--- src/rtl/alu_pkg.sv ---
// Shared command encodings and FSM state type for the sequential ALU.
// Latency: n/a (declarations only).
// Backpressure: n/a.
package alu_pkg;

    localparam logic [3:0] CMD_MOV = 4'b0001;
    localparam logic [3:0] CMD_ADD = 4'b0010;
    localparam logic [3:0] CMD_ADC = 4'b0011;
    localparam logic [3:0] CMD_SUB = 4'b0100;
    localparam logic [3:0] CMD_SBC = 4'b0101;
    localparam logic [3:0] CMD_AND = 4'b0110;
    localparam logic [3:0] CMD_ORR = 4'b0111;
    localparam logic [3:0] CMD_EOR = 4'b1000;
    localparam logic [3:0] CMD_MVN = 4'b1001;
    localparam logic [3:0] CMD_MUL = 4'b1010;

    typedef enum logic {
        IDLE = 1'b0,
        MUL  = 1'b1
    } state_t;

endpackage

--- src/rtl/alu_mul_iter.sv ---
// Radix-2 shift-add multiplier, one multiplier bit per cycle, LSB first.
// Latency: WIDTH iterations after start; done/product are valid during the last one.
// Backpressure: none; the caller only starts it when it can take the result.
module alu_mul_iter #(
    parameter int WIDTH = 32
) (
    input  logic             clk,
    input  logic             rst_n,
    input  logic             start,
    input  logic [WIDTH-1:0] a,
    input  logic [WIDTH-1:0] b,
    output logic             done,
    output logic [WIDTH-1:0] product
);

    localparam int CW = $clog2(WIDTH);
    localparam logic [CW-1:0] LAST = CW'(WIDTH - 1);

    logic             busy;
    logic [WIDTH-1:0] acc;
    logic [WIDTH-1:0] mcand;
    logic [WIDTH-1:0] mplier;
    logic [CW-1:0]    cnt;
    logic [WIDTH-1:0] acc_nxt;

    // Partial sum for this iteration; on the last one it is the final product.
    always_comb begin
        acc_nxt = mplier[0] ? (acc + mcand) : acc;
    end

    assign done    = busy && (cnt == LAST);
    assign product = acc_nxt;

    // Operand capture on start, then one shift-add step per cycle until the last bit.
    always_ff @(posedge clk or negedge rst_n) begin
        if (!rst_n) begin
            busy   <= 1'b0;
            acc    <= '0;
            mcand  <= '0;
            mplier <= '0;
            cnt    <= '0;
        end else if (start) begin
            busy   <= 1'b1;
            acc    <= '0;
            mcand  <= a;
            mplier <= b;
            cnt    <= '0;
        end else if (busy) begin
            acc    <= acc_nxt;
            mcand  <= mcand << 1;
            mplier <= mplier >> 1;
            cnt    <= cnt + 1'b1;
            if (cnt == LAST) begin
                busy <= 1'b0;
            end
        end
    end

endmodule

--- src/rtl/alu_seq.sv ---
// Sequential ALU: single-cycle logic/arithmetic ops plus an iterative multiply.
// Latency: 1 cycle for single-cycle ops, WIDTH cycles for MUL (result in cycle WIDTH+1).
// Backpressure: valid/ready; a stalled result holds and blocks new requests, transfer+accept may overlap.
module alu_seq
    import alu_pkg::*;
#(
    parameter int WIDTH  = 32,
    parameter int MUL_EN = 1
) (
    input  logic             clk,
    input  logic             rst_n,
    input  logic             in_valid,
    output logic             in_ready,
    input  logic [3:0]       command,
    input  logic [WIDTH-1:0] input1,
    input  logic [WIDTH-1:0] input2,
    input  logic             carry_in,
    output logic             out_valid,
    input  logic             out_ready,
    output logic [WIDTH-1:0] out,
    output logic             carry_out,
    output logic             V,
    output logic             N,
    output logic             Z
);

    state_t           state;
    logic             accept;
    logic             is_mul;
    logic             mul_done;
    logic [WIDTH-1:0] mul_prod;

    logic [WIDTH:0]   arith;
    logic [WIDTH-1:0] res;
    logic             c_res;
    logic             v_res;
    logic             is_add;
    logic             is_sub;

    assign in_ready = (state == IDLE) && (!out_valid || out_ready);
    assign accept   = in_valid && in_ready;
    assign is_mul   = (MUL_EN != 0) && (command == CMD_MUL);

    alu_mul_iter #(
        .WIDTH (WIDTH)
    ) u_mul (
        .clk     (clk),
        .rst_n   (rst_n),
        .start   (accept && is_mul),
        .a       (input1),
        .b       (input2),
        .done    (mul_done),
        .product (mul_prod)
    );

    // Single-cycle datapath; arithmetic runs zero-extended so bit WIDTH is the carry/borrow.
    always_comb begin
        arith  = '0;
        res    = '0;
        c_res  = 1'b0;
        v_res  = 1'b0;
        is_add = 1'b0;
        is_sub = 1'b0;
        case (command)
            CMD_MOV: res = input2;
            CMD_MVN: res = ~input2;
            CMD_ADD: begin
                arith  = {1'b0, input1} + {1'b0, input2};
                is_add = 1'b1;
            end
            CMD_ADC: begin
                arith  = {1'b0, input1} + {1'b0, input2} + {{WIDTH{1'b0}}, carry_in};
                is_add = 1'b1;
            end
            CMD_SUB: begin
                arith  = {1'b0, input1} - {1'b0, input2};
                is_sub = 1'b1;
            end
            CMD_SBC: begin
                arith  = {1'b0, input1} - {1'b0, input2} - (WIDTH+1)'(1)
                         + {{WIDTH{1'b0}}, carry_in};
                is_sub = 1'b1;
            end
            CMD_AND: res = input1 & input2;
            CMD_ORR: res = input1 | input2;
            CMD_EOR: res = input1 ^ input2;
            default: res = '0;
        endcase
        if (is_add || is_sub) begin
            res   = arith[WIDTH-1:0];
            c_res = arith[WIDTH];
        end
        if (is_add) begin
            v_res = (input1[WIDTH-1] == input2[WIDTH-1]) && (res[WIDTH-1] != input1[WIDTH-1]);
        end else if (is_sub) begin
            v_res = (input1[WIDTH-1] != input2[WIDTH-1]) && (res[WIDTH-1] != input1[WIDTH-1]);
        end
    end

    // Control FSM and registered result/flags; a transfer clears out_valid unless a new result lands.
    always_ff @(posedge clk or negedge rst_n) begin
        if (!rst_n) begin
            state     <= IDLE;
            out_valid <= 1'b0;
            out       <= '0;
            carry_out <= 1'b0;
            V         <= 1'b0;
            N         <= 1'b0;
            Z         <= 1'b1;
        end else begin
            if (out_valid && out_ready) begin
                out_valid <= 1'b0;
            end
            case (state)
                IDLE: begin
                    if (accept) begin
                        if (is_mul) begin
                            state <= MUL;
                        end else begin
                            out       <= res;
                            carry_out <= c_res;
                            V         <= v_res;
                            N         <= res[WIDTH-1];
                            Z         <= (res == '0);
                            out_valid <= 1'b1;
                        end
                    end
                end
                MUL: begin
                    if (mul_done) begin
                        out       <= mul_prod;
                        carry_out <= 1'b0;
                        V         <= 1'b0;
                        N         <= mul_prod[WIDTH-1];
                        Z         <= (mul_prod == '0);
                        out_valid <= 1'b1;
                        state     <= IDLE;
                    end
                end
                default: state <= IDLE;
            endcase
        end
    end

endmodule

--- config.mk ---
export PLATFORM = asap7
export DESIGN_NAME = alu_seq
export DESIGN_NICKNAME = d
export VERILOG_FILES = /design/src/rtl/alu_pkg.sv /design/src/rtl/alu_mul_iter.sv /design/src/rtl/alu_seq.sv
export SDC_FILE = /design/constraint.sdc
export NUM_CORES = 1
export LEC_CHECK = 0
export BUFFER_PORTS_ARGS = -buffer_cell BUFx2_ASAP7_75t_R
export CORE_MARGIN = 1.2
export CORE_UTILIZATION = 40
export CORNER = WC
export DETAILED_ROUTE_END_ITERATION = 10
export HOLD_SLACK_MARGIN = 5.0
export PLACE_DENSITY_LB_ADDON = 0.15
export REMOVE_ABC_BUFFERS = 1
export SYNTH_ARGS = -nofsm -noshare
export SYNTH_HDL_FRONTEND = slang
export SYNTH_SLANG_ARGS = --single-unit
--- constraint.sdc ---
# times in ps, capacitances in fF
create_clock -name clk -period 2560 [get_ports clk]
set_clock_uncertainty 10 [all_clocks]
set_input_delay 256 -clock clk [delete_from_list [all_inputs] [get_ports clk]]
set_output_delay 256 -clock clk [all_outputs]
set_load 2 [all_outputs]
== Word level (Yosys, flattened, before mapping) ==
Cells that the tools add are included.
Widths: inputs -> output; s select.
Word-level totals
  output and inout port bits: 38
  logic and storage cells: 105
  bits in registers: 140
  input port bits: 73
Cells by class
  add/sub/neg operators: 7
  equal/unequal tests: 17
  reductions and logical operators: 16
  bitwise gates (word level): 5
  mux-type cells: 48
Operator list (number)
  $mux 32: 11
  $pmux 32 s5: 1
  $pmux 33 s4: 1
  $add 33x1->33: 2
  $logic_not 32->1: 2
  $pmux 32 s2: 1
  $add 32x32->33: 1
  $sub 32x32->33: 1
  $sub 33x1->33 const B: 1
  $add 32x32->32: 1
  $and 32x32->32: 1
  $not 32->32: 1
  $or 32x32->32: 1
  $xor 32x32->32: 1
  $mux 1: 26
  $eq 4x3->1 const B: 4
  $eq 4x4->1 const B: 3
  $pmux 1 s2: 6
  $mux 5: 2
  $eq 4x2->1 const B: 2
  $logic_and 1x1->1: 7
  $add 5x1->5 const B: 1
  $eq 5x5->1 const B: 1
  $eq 4x1->1 const B: 1
  10 further kinds: 14

== Logic depth before layout (Yosys ltp) ==
Gate-level depths: netlist of run 1.
  word-level depth: 12
  depth in mapped cells: 20
  gate-level depth less buffers: 18

== By module ==
Synthesis of run 1 repeated with hierarchy kept, for this count alone.
Second synthesis, totals
  cells, all modules: 2441
  area, all modules: 291.775 sq um
By module, submodules not included
  alu_seq: area an instance 165.745 sq um, instances 1, cells each 1461, seq. area each 14.026 sq um
  alu_mul_iter: area an instance 126.030 sq um, instances 1, cells each 980, seq. area each 38.666 sq um

== Worst setup path after synthesis of run 1 ==
Ideal clock, no wire load.
  path type: input to register
  start point: in input2[0]
  end point: reg Z
  setup time: 33.8 ps
  arrival time: 1148.8 ps
  setup slack: 1367.4 ps
  buffers on the path: 2
  cell stages on the path: 20
  data required time: 2516.2 ps
  cells stage by stage: BUFx3 > NAND2x1 > INVx1 > FAx1 > INVx1 > OA21x2 > OA211x2 > BUFx3 > OR2x2 > XNOR2x2 > AND5x2 > AND5x1 > AND5x1 > AND5x1 > AND4x1 > XOR2x2 > AOI221x1 > AND4x1 > AO31x2 > AO21x2
Between the ends
  word-level cells in the longest chain between the ends: 9
  elaborated cells on any way between the ends: 16
  those cells by class: add/sub (5); mux (6); bitwise (4); reduce/logical (1)
RTL lines
  start: declaration: RTL line alu_seq.sv:16  | input logic [WIDTH-1:0] input2,
  $sub 32x32->33: RTL line alu_seq.sv:76, alu_seq.sv:80
  $sub 33x1->33: RTL line alu_seq.sv:80  | arith = {1'b0, input1} - {1'b0, input2} - (WIDTH+1)'(1)
  $add 33x1->33: RTL line alu_seq.sv:81  | + {{WIDTH{1'b0}}, carry_in};
  $pmux 33 s4: RTL line alu_seq.sv:64  | case (command)
  $mux 32 (*): RTL line alu_seq.sv:89  | if (is_add || is_sub) begin
  $logic_not 32->1 (*): RTL line alu_seq.sv:124  | Z <= (res == '0);
  $mux 1 (*): RTL line alu_seq.sv:117  | if (is_mul) begin
  $mux 1 (*): RTL line alu_seq.sv:116  | if (accept) begin
  $pmux 1 s2 (*): RTL line alu_seq.sv:114  | case (state)
  end signal: assignment: RTL line alu_seq.sv:124
  end signal: assignment: RTL line alu_seq.sv:135  | Z <= (mul_prod == '0);
  end: declaration: RTL line alu_seq.sv:24  | output logic Z
Every way passes the cells marked *; elsewhere a longest branch is shown, timed or not. The select of a mux whose other input is x is not followed.
A chain may end at the register's enable or synchronous reset.

== Worst setup path after layout of run 1 ==
  start point: in command[0]
  end point: reg Z
Between the ends
  word-level cells in the longest chain between the ends: 9
  elaborated cells on any way between the ends: 24
  those cells by class: eq/ne (11); mux (8); reduce/logical (5)
RTL lines
  start: declaration: RTL line alu_seq.sv:14  | input logic [3:0] command,
  $eq 4x2->1 / $eq 4x3->1 (equally long branches): RTL line alu_seq.sv:64
  $reduce_or 2->1 (no line)
  $mux 1: RTL line alu_seq.sv:64
  $logic_or 1x1->1: RTL line alu_seq.sv:89
  $mux 32: RTL line alu_seq.sv:89
  $logic_not 32->1: RTL line alu_seq.sv:124
  $mux 1: RTL line alu_seq.sv:117
  $mux 1: RTL line alu_seq.sv:116
  $pmux 1 s2: RTL line alu_seq.sv:114
Parallel ways exist; a longest one is shown, timed or not. The select of a mux whose other input is x is not followed.

==> results of run 1 <==
==> sequential cells by signal, indices dropped and copies added (netlist names) <==
signal	count
u_mul.mcand	32
u_mul.busy	1
V	1
state	1
out_valid	1
u_mul.acc	32
Z	1
carry_out	1
u_mul.mplier	32
u_mul.cnt	5
out	32
==> kinds of logic (layout without fill, tap and decap cells) <==
| logic type | Yosys count | in the layout | share of synthesized area |
|---|---|---|---|
| buffers and inverters | 330 | 327 | 0.0728 |
| AND/OR/NAND/NOR | 748 | 748 | 0.253 |
| XOR/XNOR | 230 | 230 | 0.135 |
| adder cells (fa/ha/maj) | 73 | 73 | 0.0359 |
| AO/OA/AOI/OAI | 718 | 718 | 0.310 |
| other | 1 | 139 | 0.000160 |
| flip-flops | 139 | 139 | 0.193 |
==> area by class of cell <==
class                           count  area, um2  area share
Clock inverter                     12       1.90     0.00651
Inverter                          169       7.54      0.0259
Timing Repair Buffer              126       9.51      0.0326
Tie cell                          139       6.08      0.0209
Tap cell                          241       7.03      0.0241
Clock buffer                       20       5.89      0.0202
Multi-Input combinational cell   1769        201       0.689
Sequential cell                   139       52.7       0.181
==> through the flow <==
step / setup slack [ps] / hold WS, ps / utilization
6_report: 1317 / 72.0 / 0.431
4_1_cts: 1339 / 72.7 / 0.431
3_5_place_dp: 1224 / 72.7 / 0.419
2_1_floorplan: 1129 / 69.0 / -
3_3_place_gp: 1229 / 73.6 / 0.419
5_1_grt: 1301 / 75.8 / 0.431
==> where the power goes <==
| part | total (W) | switching (W) | internal [W] |
|---|---|---|---|
| Combinational | 0.000356 | 0.000160 | 0.000193 |
| Sequential | 0.000106 | 0.0000245 | 0.0000813 |
| Clock | 0.0000691 | 0.0000278 | 0.0000411 |
| Total | 0.000531 | 0.000212 | 0.000316 |
==> worst max-delay path by stage <==
stage	start	to	cells after the start
after floorplan	u_mul.busy$_DFF_PN0_	Z$_DFFE_PN1P_	15
after global placement	command[0]	Z$_DFFE_PN1P_	16
after detailed placement	command[0]	Z$_DFFE_PN1P_	16
after CTS	command[0]	Z$_DFFE_PN1P_	16
after global routing	command[0]	Z$_DFFE_PN1P_	16
final	command[0]	Z$_DFFE_PN1P_	16
==> worst register-to-register path: cells and delay by family (launching register included) <==
kind,cells,stage delay (ps)
flip-flops,1,113
buffers and inverters,1,19
AND/OR/NAND/NOR,13,941
AO/OA/AOI/OAI,1,33
==> synthesized netlist by cell type, types with 6 or more instances <==
library cell / count
OA22x2_ASAP7_75t_R: 22
AND2x2_ASAP7_75t_R: 221
OR4x1_ASAP7_75t_R: 12
DFFASRHQNx1_ASAP7_75t_R: 139
OA21x2_ASAP7_75t_R: 70
AO221x1_ASAP7_75t_R: 53
BUFx2_ASAP7_75t_R: 138
AO211x2_ASAP7_75t_R: 8
OAI22x1_ASAP7_75t_R: 12
AOI211x1_ASAP7_75t_R: 17
AO31x2_ASAP7_75t_R: 16
AOI21x1_ASAP7_75t_R: 30
BUFx3_ASAP7_75t_R: 17
AND4x1_ASAP7_75t_R: 36
AO32x1_ASAP7_75t_R: 44
AO22x1_ASAP7_75t_R: 9
NOR2x1_ASAP7_75t_R: 82
AOI221x1_ASAP7_75t_R: 18
OA211x2_ASAP7_75t_R: 96
NAND2x1_ASAP7_75t_R: 144
INVx1_ASAP7_75t_R: 166
OAI21x1_ASAP7_75t_R: 70
MAJx2_ASAP7_75t_R: 70
AO21x1_ASAP7_75t_R: 237
OR5x1_ASAP7_75t_R: 10
XOR2x2_ASAP7_75t_R: 75
XNOR2x2_ASAP7_75t_R: 148
OR2x2_ASAP7_75t_R: 91
XNOR2x1_ASAP7_75t_R: 7
OR3x1_ASAP7_75t_R: 50
AND3x1_ASAP7_75t_R: 59
NOR3x1_ASAP7_75t_R: 6
AND5x1_ASAP7_75t_R: 22
==> per-layer routing <==
layer | part of all wire | vias up | wire [um] | global-route usage
M7 | 0 | - | 0 | 0
M3 | 0.48 | 1330 | 3600 | 0.213
M6 | 0 | 0 | 0 | 0
M1 | - | 8042 | - | -
M2 | 0.40 | 12800 | 3030 | 0.266
M5 | 0.017 | 0 | 129 | 0.0187
M4 | 0.099 | 123 | 740 | 0.0251
==> flow_metrics.env, run 1 <==
export IMPL_run_status="completed"
export IMPL_yosys_most_used_dff="DFFASRHQNx1_ASAP7_75t_R"
export IMPL_min_delay_start="out[0]$_DFFE_PN0P_"
export IMPL_final_layout_size_suffix_gt1_frac=0.422
export IMPL_report_final_slew_viol_count=0
export IMPL_crit_arrival_ps=1307
export IMPL_drc=0
export IMPL_tritoncts="built"
export IMPL_placed_cells=2583
export IMPL_asyncSetResetFlopFracSynth=1.00
export IMPL_rows=96
export IMPL_dr_wl_cell_um=2.87
export IMPL_grt_max_degree=76
export IMPL_drv_max_cap_violation_count=0
export IMPL_worst_ir_drop_vdd_uv=681
export IMPL_synth_yosys_warnings=1
export IMPL_yosys_area_top_type_share=0.193
export IMPL_dpl_cell_area_um2=283
export IMPL_hold_path_class="reg2reg"
export IMPL_dp_final_hpwl_um=5750
export IMPL_postCtsSetupBuffers=0
export IMPL_grt_pass1_vias=19300
export IMPL_synth_largest_area_cell="DFFASRHQNx1_ASAP7_75t_R"
export IMPL_fill_cells=3589
export IMPL_worstPathBufferInverterCount=3
export IMPL_post_cts_resized_instances=0
export IMPL_placement_io_buffers=110
export IMPL_layout_worst_path_cycle_share=0.486
export IMPL_cts_max_level=4
export IMPL_ys_top_cells_by_area="DFFASRHQNx1_ASAP7_75t_R, XNOR2x2_ASAP7_75t_R, AO21x1_ASAP7_75t_R, AND2x2_ASAP7_75t_R, NAND2x1_ASAP7_75t_R"
export IMPL_die_width_um=28.5
export IMPL_grt_pass1_wl_um=11100
export IMPL_die_area_um2=814
export IMPL_mostFrequentLayoutCells="AO21x1_ASAP7_75t_R, AND2x2_ASAP7_75t_R, INVx1_ASAP7_75t_R"
export IMPL_worst_path_max_fanout=28
export IMPL_numClockSinks=139
export IMPL_cts_hold_buffers_added=0
export IMPL_grt_setup_unrepaired="no"
export IMPL_syn_area_per_cell_um2=0.122
export IMPL_post_synth_instance_area_um2=273
export IMPL_design_final_nets=2437
export IMPL_core_area_um2=676
export IMPL_timing_rr_start="u_mul.cnt[0]$_DFFE_PN0P_"
export IMPL_grtUsageTotal=0.108
export IMPL_max_stage_delay_ps=125
export IMPL_dr_total_vias=22300
export IMPL_worst_skew_pair_late_latency_ps=124
export IMPL_worst_setup_path_type="in2reg"
export IMPL_finalSetupViolCount=0
export IMPL_wirelength_um=7500
export IMPL_cp_cell_sequence="BUFx2 -> INVx1 -> NAND2x1 -> OR3x1 -> NAND2x1 -> NAND2x2 -> AND5x1 -> AND4x1 -> AND5x1 -> NAND2x1 -> OR5x1 -> INVx1 -> AND5x1 -> AND5x1 -> AND5x1 -> AO21x2"
export IMPL_die_span_in_y_um=28.5
export IMPL_crit_family="simple AND/OR/NAND/NOR gates"
export IMPL_max_clock_freq_mhz=804
export IMPL_critPathCaptureType="flip-flop"
export IMPL_residual_antenna_violating_net_count_after_detailed_routing=0
export IMPL_netlist_cell_type_count=52
export IMPL_area_added_between_synthesis_and_finish_pct=6.58
export IMPL_crit_slowest_cell="NAND2x1_ASAP7_75t_R"
export IMPL_synth_cells=2239
export IMPL_worst_slew_pin_transition_ps=270
export IMPL_clock_path_buffers=2
export IMPL_initial_util=0.404
export IMPL_totalNegativeSetupSlack_ps=0
export IMPL_grt_ovfl_total=0
export IMPL_total_power_w=0.000531
export IMPL_final_common_cell="AO21x1_ASAP7_75t_R"
export IMPL_yosysSeqAreaShare=0.193
export IMPL_worst_path_most_repeated_cell="AND5x1_ASAP7_75t_R"
export IMPL_final_period_minus_worst_setup_slack_ps=1243
export IMPL_drt_pass1_iter_count=4
export IMPL_postLayoutCellArea_um2=291
export IMPL_reg2reg_depth=15
export IMPL_cts_made_buffers=17
export IMPL_timing_critical_path_required_ps=2624
export IMPL_clock_root_buffer="BUFx8_ASAP7_75t_R"
export IMPL_hold_viol_final=0
export IMPL_powerDensity_mw_per_mm2=1820
export IMPL_worst_r2r_setup_slack_ps=1406
export IMPL_p_leak_nw=2930
export IMPL_clkSlewWorstSetupHoldPaths_ps=20
export IMPL_num_antenna_cells=0
export IMPL_initialDrtViolationCount=525
export IMPL_worstSetupStartpointType="input pin"
export IMPL_worstHoldEndpoint="out[0]$_DFFE_PN0P_"
export IMPL_finalNonFillerCells=2615
export IMPL_timing_max_slew_rel_slack=0.155
export IMPL_holdPathStages=1
export IMPL_yosys_register_bits=139
export IMPL_gp_routability_congestion=0.614
export IMPL_pin_count=111
export IMPL_post_dr_vias_cell=8.51
export IMPL_worstReg2RegEnd="Z$_DFFE_PN1P_"
No activity file was read; power rests on OpenSTA's default activity.
==> run 2, diff against run 1 <==
==> constraint.sdc (replaced) <==
# times in ps, capacitances in fF
create_clock -name clk -period 1072 [get_ports clk]
set_clock_uncertainty 10 [all_clocks]
set_input_delay 107.2 -clock clk [delete_from_list [all_inputs] [get_ports clk]]
set_output_delay 107.2 -clock clk [all_outputs]
set_load 2 [all_outputs]
==> flow_metrics.env, run 2 (synthesized netlist as in run 1, its figures left out) <==
export IMPL_run_status="completed"
export IMPL_hold_path_class="in2reg"
export IMPL_share_comb_of_total_power=0.676
export IMPL_cts_made_buffers=17
export IMPL_post_dr_vias_cell=8.40
export IMPL_mostFrequentLayoutCells="AO21x1_ASAP7_75t_R, AND2x2_ASAP7_75t_R, BUFx2_ASAP7_75t_R"
export IMPL_worst_path_most_repeated_cell="AND5x1_ASAP7_75t_R"
export IMPL_worst_skew_pair_late_latency_ps=121
export IMPL_clock_path_buffers=2
export IMPL_cts_hold_buffers_added=1
export IMPL_final_layout_size_suffix_gt1_frac=0.435
export IMPL_initialDrtViolationCount=636
export IMPL_clock_root_buffer="BUFx8_ASAP7_75t_R"
export IMPL_initial_util=0.404
export IMPL_drt_pass1_iter_count=4
export IMPL_crit_slowest_cell="DFFASRHQNx1_ASAP7_75t_R"
export IMPL_core_area_um2=676
export IMPL_worst_ir_drop_vdd_uv=1520
export IMPL_finalSetupViolCount=0
export IMPL_layout_core_utilization=0.436
export IMPL_cts_max_level=4
export IMPL_drc=0
export IMPL_wirelength_um=7570
export IMPL_critPathCaptureType="flip-flop"
export IMPL_postCtsSetupBuffers=0
export IMPL_gp_routability_congestion=0.614
export IMPL_pin_count=111
export IMPL_rows=96
export IMPL_worst_setup_path_type="reg2reg"
export IMPL_worst_slew_pin_transition_ps=264
export IMPL_placement_io_buffers=110
export IMPL_crit_arrival_ps=1083
export IMPL_p_switching_w=0.000504
export IMPL_die_area_um2=814
export IMPL_die_width_um=28.5
export IMPL_tritoncts="built"
export IMPL_timing_critical_path_required_ps=1145
export IMPL_p_clk_frac=0.124
export IMPL_final_period_minus_worst_setup_slack_ps=1011
export IMPL_worstSetupStartpointType="flip-flop"
export IMPL_dp_final_hpwl_um=5960
export IMPL_grt_pass1_vias=19500
export IMPL_layout_worst_path_cycle_share=0.943
export IMPL_numClockSinks=139
export IMPL_p_leak_nw=2990
export IMPL_drv_max_cap_violation_count=0
export IMPL_fill_cells=3704
export IMPL_final_common_cell="AO21x1_ASAP7_75t_R"
export IMPL_fin_worst_hold_slack_ps=14.9
export IMPL_powerDensity_mw_per_mm2=4260
export IMPL_cp_cell_sequence="INVx1 -> FAx1 -> MAJx2 -> MAJx2 -> OA211x2 -> OA221x2 -> AO221x1 -> OA21x2 -> XNOR2x2 -> AND2x2 -> XNOR2x2 -> OR5x1 -> INVx1 -> AND5x1 -> AND5x1 -> AND5x1 -> AO21x2"
export IMPL_residual_antenna_violating_net_count_after_detailed_routing=0
export IMPL_die_span_in_y_um=28.5
export IMPL_max_stage_delay_ps=106
export IMPL_hold_viol_final=0
export IMPL_seqPwrFrac=0.200
export IMPL_grt_setup_unrepaired="no"
export IMPL_grt_max_degree=82
export IMPL_max_clock_freq_mhz=989
export IMPL_clkSlewWorstSetupHoldPaths_ps=21
export IMPL_dr_wl_cell_um=2.83
export IMPL_grt_pass1_wl_um=11300
export IMPL_num_antenna_cells=0
export IMPL_design_final_nets=2493
export IMPL_worst_path_max_fanout=5
export IMPL_dr_total_vias=22400
export IMPL_swShare=0.401
export IMPL_post_cts_resized_instances=0
export IMPL_report_final_slew_viol_count=0
export IMPL_grtUsageTotal=0.109
export IMPL_area_added_between_synthesis_and_finish_pct=7.92
export IMPL_internal_power_w=0.000750
export IMPL_grt_ovfl_total=0
export IMPL_timing_max_slew_rel_slack=0.174
-- run 2: changes by cell type in the layout (fill, tap and decap cells not counted) --
| cell | before | now |
|---|---|---|
| BUFx10_ASAP7_75t_R | 2 | 0 |
| BUFx2_ASAP7_75t_R | 118 | 171 |
| BUFx3_ASAP7_75t_R | 3 | 5 |
| BUFx5_ASAP7_75t_R | 3 | 4 |
| BUFx6f_ASAP7_75t_R | 2 | 3 |
| BUFx8_ASAP7_75t_R | 2 | 1 |
| CKINVDCx6p67_ASAP7_75t_R | 2 | 1 |
| INVx3_ASAP7_75t_R | 2 | 4 |
| INVx4_ASAP7_75t_R | 2 | 3 |
| INVx5_ASAP7_75t_R | 5 | 2 |
| INVx6_ASAP7_75t_R | 2 | 5 |
-- run 2: metrics by stage --
| stage | setup WS [ps] | instance area, um2 | total power (W) | std cells | setup TNS (ps) |
|---|---|---|---|---|---|
| 2_1_floorplan | -359 | 267 | 0.000983 | 2216 | -18968 |
| 3_3_place_gp | 4.70 | 288 | 0.00109 | 2637 | 0 |
| 3_5_place_dp | -1.74 | 288 | 0.00110 | 2637 | -1.74 |
| 4_1_cts | 62.7 | 295 | 0.00126 | 2670 | 0 |
| 5_1_grt | 42.1 | 295 | 0.00131 | 2671 | 0 |
| 6_report | 61.3 | 295 | 0.00126 | 2671 | 0 |
-- run 2: worst max-delay path, delay by kind of cell, from the launching register on --
kind                       cells  cell delay [ps]
AOI/OAI and AO/OA              5              252
xor gates and xnor gates       2              101
adders and majority gates      3              151
buffers and inverters          2               63
DFF                            1              106
and+or+nand+nor                5              286
-- run 2: worst paths after layout --
kind / cells after the start / start / to / slack, ps
min in group asynchronous: 2 / rst_n / u_mul.acc[27]$_DFFE_PN0P_ / 30
max in group asynchronous: 3 / rst_n / u_mul.acc[18]$_DFFE_PN0P_ / 819
max: 17 / u_mul.acc[1]$_DFFE_PN0P_ / Z$_DFFE_PN1P_ / 61
min reg2reg: 1 / out_valid$_DFF_PN0_ / out_valid$_DFF_PN0_ / 78
min: 3 / out_ready / out_valid$_DFF_PN0_ / 15
max reg2reg: 17 / u_mul.acc[1]$_DFFE_PN0P_ / Z$_DFFE_PN1P_ / 61
-- run 2: per-layer routing --
metal / vias to the layer above / routed length (um) / global-route usage
M2: 12800 / 3140 / 0.274
M1: 8153 / - / -
M7: - / 0 / 0
M5: 2 / 157 / 0.0190
M4: 156 / 716 / 0.0234
M3: 1379 / 3560 / 0.212
M6: 0 / 1 / 0
-- run 2: power groups by stage --
stage	Combinational [W]	Clock, W	Sequential, W
floorplan	0.000728	0	0.000255
global placement	0.000840	0	0.000253
detailed placement	0.000845	0	0.000254
CTS	0.000847	0.000157	0.000252
global route	0.000887	0.000162	0.000257
finish	0.000849	0.000155	0.000252
-- run 2: cell type report --
class                   instances  area [um2]  area share
inverters                     169        7.54      0.0256
flip-flops and latches        139        52.7       0.179
clock inverters                14        1.82     0.00618
clock buffers                  18        5.38      0.0182
repair buffers                182        13.7      0.0466
multi-input cells            1769         201       0.680
well taps                     241        7.03      0.0238
tie cells                     139        6.08      0.0206
==> run 3, diff against run 2 <==
==> constraint.sdc (replaced) <==
# times in ps, capacitances in fF
create_clock -name clk -period 895 [get_ports clk]
set_clock_uncertainty 10 [all_clocks]
set_input_delay 89.5 -clock clk [delete_from_list [all_inputs] [get_ports clk]]
set_output_delay 89.5 -clock clk [all_outputs]
set_load 2 [all_outputs]
==> flow_metrics.env, run 3 (synthesized netlist as in run 1, its figures left out) <==
export IMPL_totalNegativeSetupSlack_ps=-209
export IMPL_final_layout_size_suffix_gt1_frac=0.519
export IMPL_cts_made_buffers=17
export IMPL_worst_slew_pin_transition_ps=245
export IMPL_grt_pass1_wl_um=11900
export IMPL_critPathCaptureType="flip-flop"
export IMPL_grt_ovfl_total=0
export IMPL_clock_path_buffers=2
export IMPL_placed_cells=3033
export IMPL_rows=96
export IMPL_num_antenna_cells=0
export IMPL_p_leak_nw=3550
export IMPL_wl_m2_um=3270
export IMPL_total_power_w=0.00163
export IMPL_drc=0
export IMPL_worst_ir_drop_vdd_uv=2080
export IMPL_clock_root_buffer="BUFx8_ASAP7_75t_R"
export IMPL_final_seq_area_um2=52.7
export IMPL_dr_total_vias=24100
export IMPL_dp_final_hpwl_um=6410
export IMPL_multi_input_gate_area_in_the_final_layout_um2=201
export IMPL_wirelength_um=7970
export IMPL_die_span_in_y_um=28.5
export IMPL_area_added_between_synthesis_and_finish_pct=20.0
export IMPL_m4_wirelength_um=860
export IMPL_layout_worst_path_cycle_share=1.06
export IMPL_residual_antenna_violating_net_count_after_detailed_routing=0
export IMPL_powerDensity_mw_per_mm2=4970
export IMPL_post_dr_vias_cell=7.81
export IMPL_run_status="finished, violations left"
export IMPL_cts_max_level=4
export IMPL_design_final_nets=2904
export IMPL_initialDrtViolationCount=644
export IMPL_max_clock_freq_mhz=1050
export IMPL_clkSlewWorstSetupHoldPaths_ps=19
export IMPL_dr_wl_cell_um=2.59
export IMPL_timing_max_slew_rel_slack=0.233
export IMPL_timing_critical_path_required_ps=969
export IMPL_timing_rr_start="u_mul.acc[0]$_DFFE_PN0P_"
export IMPL_finalNonFillerCells=3081
export IMPL_worst_path_most_repeated_cell="MAJx2_ASAP7_75t_R"
export IMPL_drt_pass1_iter_count=4
export IMPL_report_final_slew_viol_count=0
export IMPL_worst_path_max_fanout=5
export IMPL_failed_checks="setup timing"
export IMPL_max_stage_delay_ps=98
export IMPL_reg2reg_depth=18
export IMPL_gp_routability_congestion=0.608
export IMPL_fill_cells=3736
export IMPL_grtUsageTotal=0.115
export IMPL_m3_wirelength_um=3700
export IMPL_hold_path_class="in2async"
export IMPL_final_period_minus_worst_setup_slack_ps=949
export IMPL_crit_arrival_ps=1023
export IMPL_initial_util=0.404
export IMPL_tritoncts="built"
export IMPL_crit_slowest_cell="DFFASRHQNx1_ASAP7_75t_R"
export IMPL_worst_skew_pair_late_latency_ps=120
export IMPL_worst_setup_path_type="reg2reg"
export IMPL_grt_setup_unrepaired="yes"
export IMPL_finalSetupViolCount=6
export IMPL_post_route_worst_setup_slack_ps=-53.7
export IMPL_drv_max_cap_violation_count=0
export IMPL_final_common_cell="BUFx2_ASAP7_75t_R"
export IMPL_cp_cell_sequence="NOR2x1 -> FAx1 -> MAJx2 -> MAJx2 -> OA211x2 -> OA221x2 -> BUFx3 -> AO211x2 -> AO21x1 -> OA211x2 -> OR3x1 -> AO221x1 -> OA222x2 -> MAJx2 -> XNOR2x2 -> NAND2x2 -> XNOR2x2 -> AO21x2"
export IMPL_hold_viol_final=0
export IMPL_die_width_um=28.5
export IMPL_placement_io_buffers=110
export IMPL_worstSetupStartpoint="u_mul.acc[0]$_DFFE_PN0P_"
export IMPL_mostFrequentLayoutCells="BUFx2_ASAP7_75t_R, AO21x1_ASAP7_75t_R, AND2x2_ASAP7_75t_R"
export IMPL_core_area_um2=676
export IMPL_numClockSinks=139
export IMPL_die_area_um2=814
export IMPL_pin_count=111
export IMPL_grt_max_degree=78
export IMPL_worstSetupStartpointType="flip-flop"
export IMPL_grt_pass1_vias=21300
run 3: stage by stage:
step	area (um2)	utilization	hold WS [ps]	worst slack [ps]
3_3_place_gp	318	0.471	75.5	-122
5_1_grt	328	0.485	5.76	-75.7
6_report	328	0.485	9.04	-53.7
2_1_floorplan	267	-	36.7	-536
3_5_place_dp	318	0.471	76.6	-131
4_1_cts	327	0.484	5.24	-58.7
run 3: worst max-delay path, delay by kind of cell, from the launching register on:
family | cells | cell delay (ps)
and+or+nand+nor | 3 | 105
buffers and inverters | 1 | 30
AOI/OAI and AO/OA | 8 | 386
DFF | 1 | 98
adders and majority gates | 4 | 180
xor gates and xnor gates | 2 | 101
run 3: what timing repair did:
| item | CTS | global route |
|---|---|---|
| pin swaps | 21 | 6 |
| setup buffers | 2 | 2 |
| endpoints found under the hold margin | 78 | 1 |
| gates resized for setup | 7 | 8 |
| hold buffers | 12 | 1 |
| setup endpoints to repair | 8 | 11 |
run 3: final cells by class:
class,instances,share of cell area
flip-flops and latches,139,0.161
inverters,169,0.0231
clock inverters,6,0.00173
clock buffers,25,0.0208
tie cells,139,0.0185
well taps,241,0.0214
repair buffers,593,0.140
multi-input cells,1769,0.614
run 3: per-layer routing:
metal / vias up / part of all wire / GRT usage
M7: - / 0 / 0
M6: 0 / 0 / 0
M5: 0 / 0.018 / 0.0185
M4: 157 / 0.11 / 0.0272
M3: 1473 / 0.46 / 0.222
M2: 13500 / 0.41 / 0.292
M1: 8975 / - / -
run 3: worst paths after layout:
kind	slack, ps	to
setup / recovery	-54	Z$_DFFE_PN1P_
hold / removal	9	u_mul.mcand[26]$_DFFE_PN0P_
setup reg to reg	-54	Z$_DFFE_PN1P_
hold reg to reg	76	out[0]$_DFFE_PN0P_
max in group asynchronous	683	state$_DFF_PN0_
min in group clk	12	u_mul.mplier[21]$_DFFE_PN0P_
run 3: power breakdown:
| part | switching [W] | leakage (nW) | internal (W) |
|---|---|---|---|
| clock | 0.0000702 | 156 | 0.000129 |
| sequential | 0.0000579 | 345 | 0.000233 |
| combinational | 0.000495 | 3050 | 0.000641 |
| total | 0.000624 | 3550 | 0.00100 |
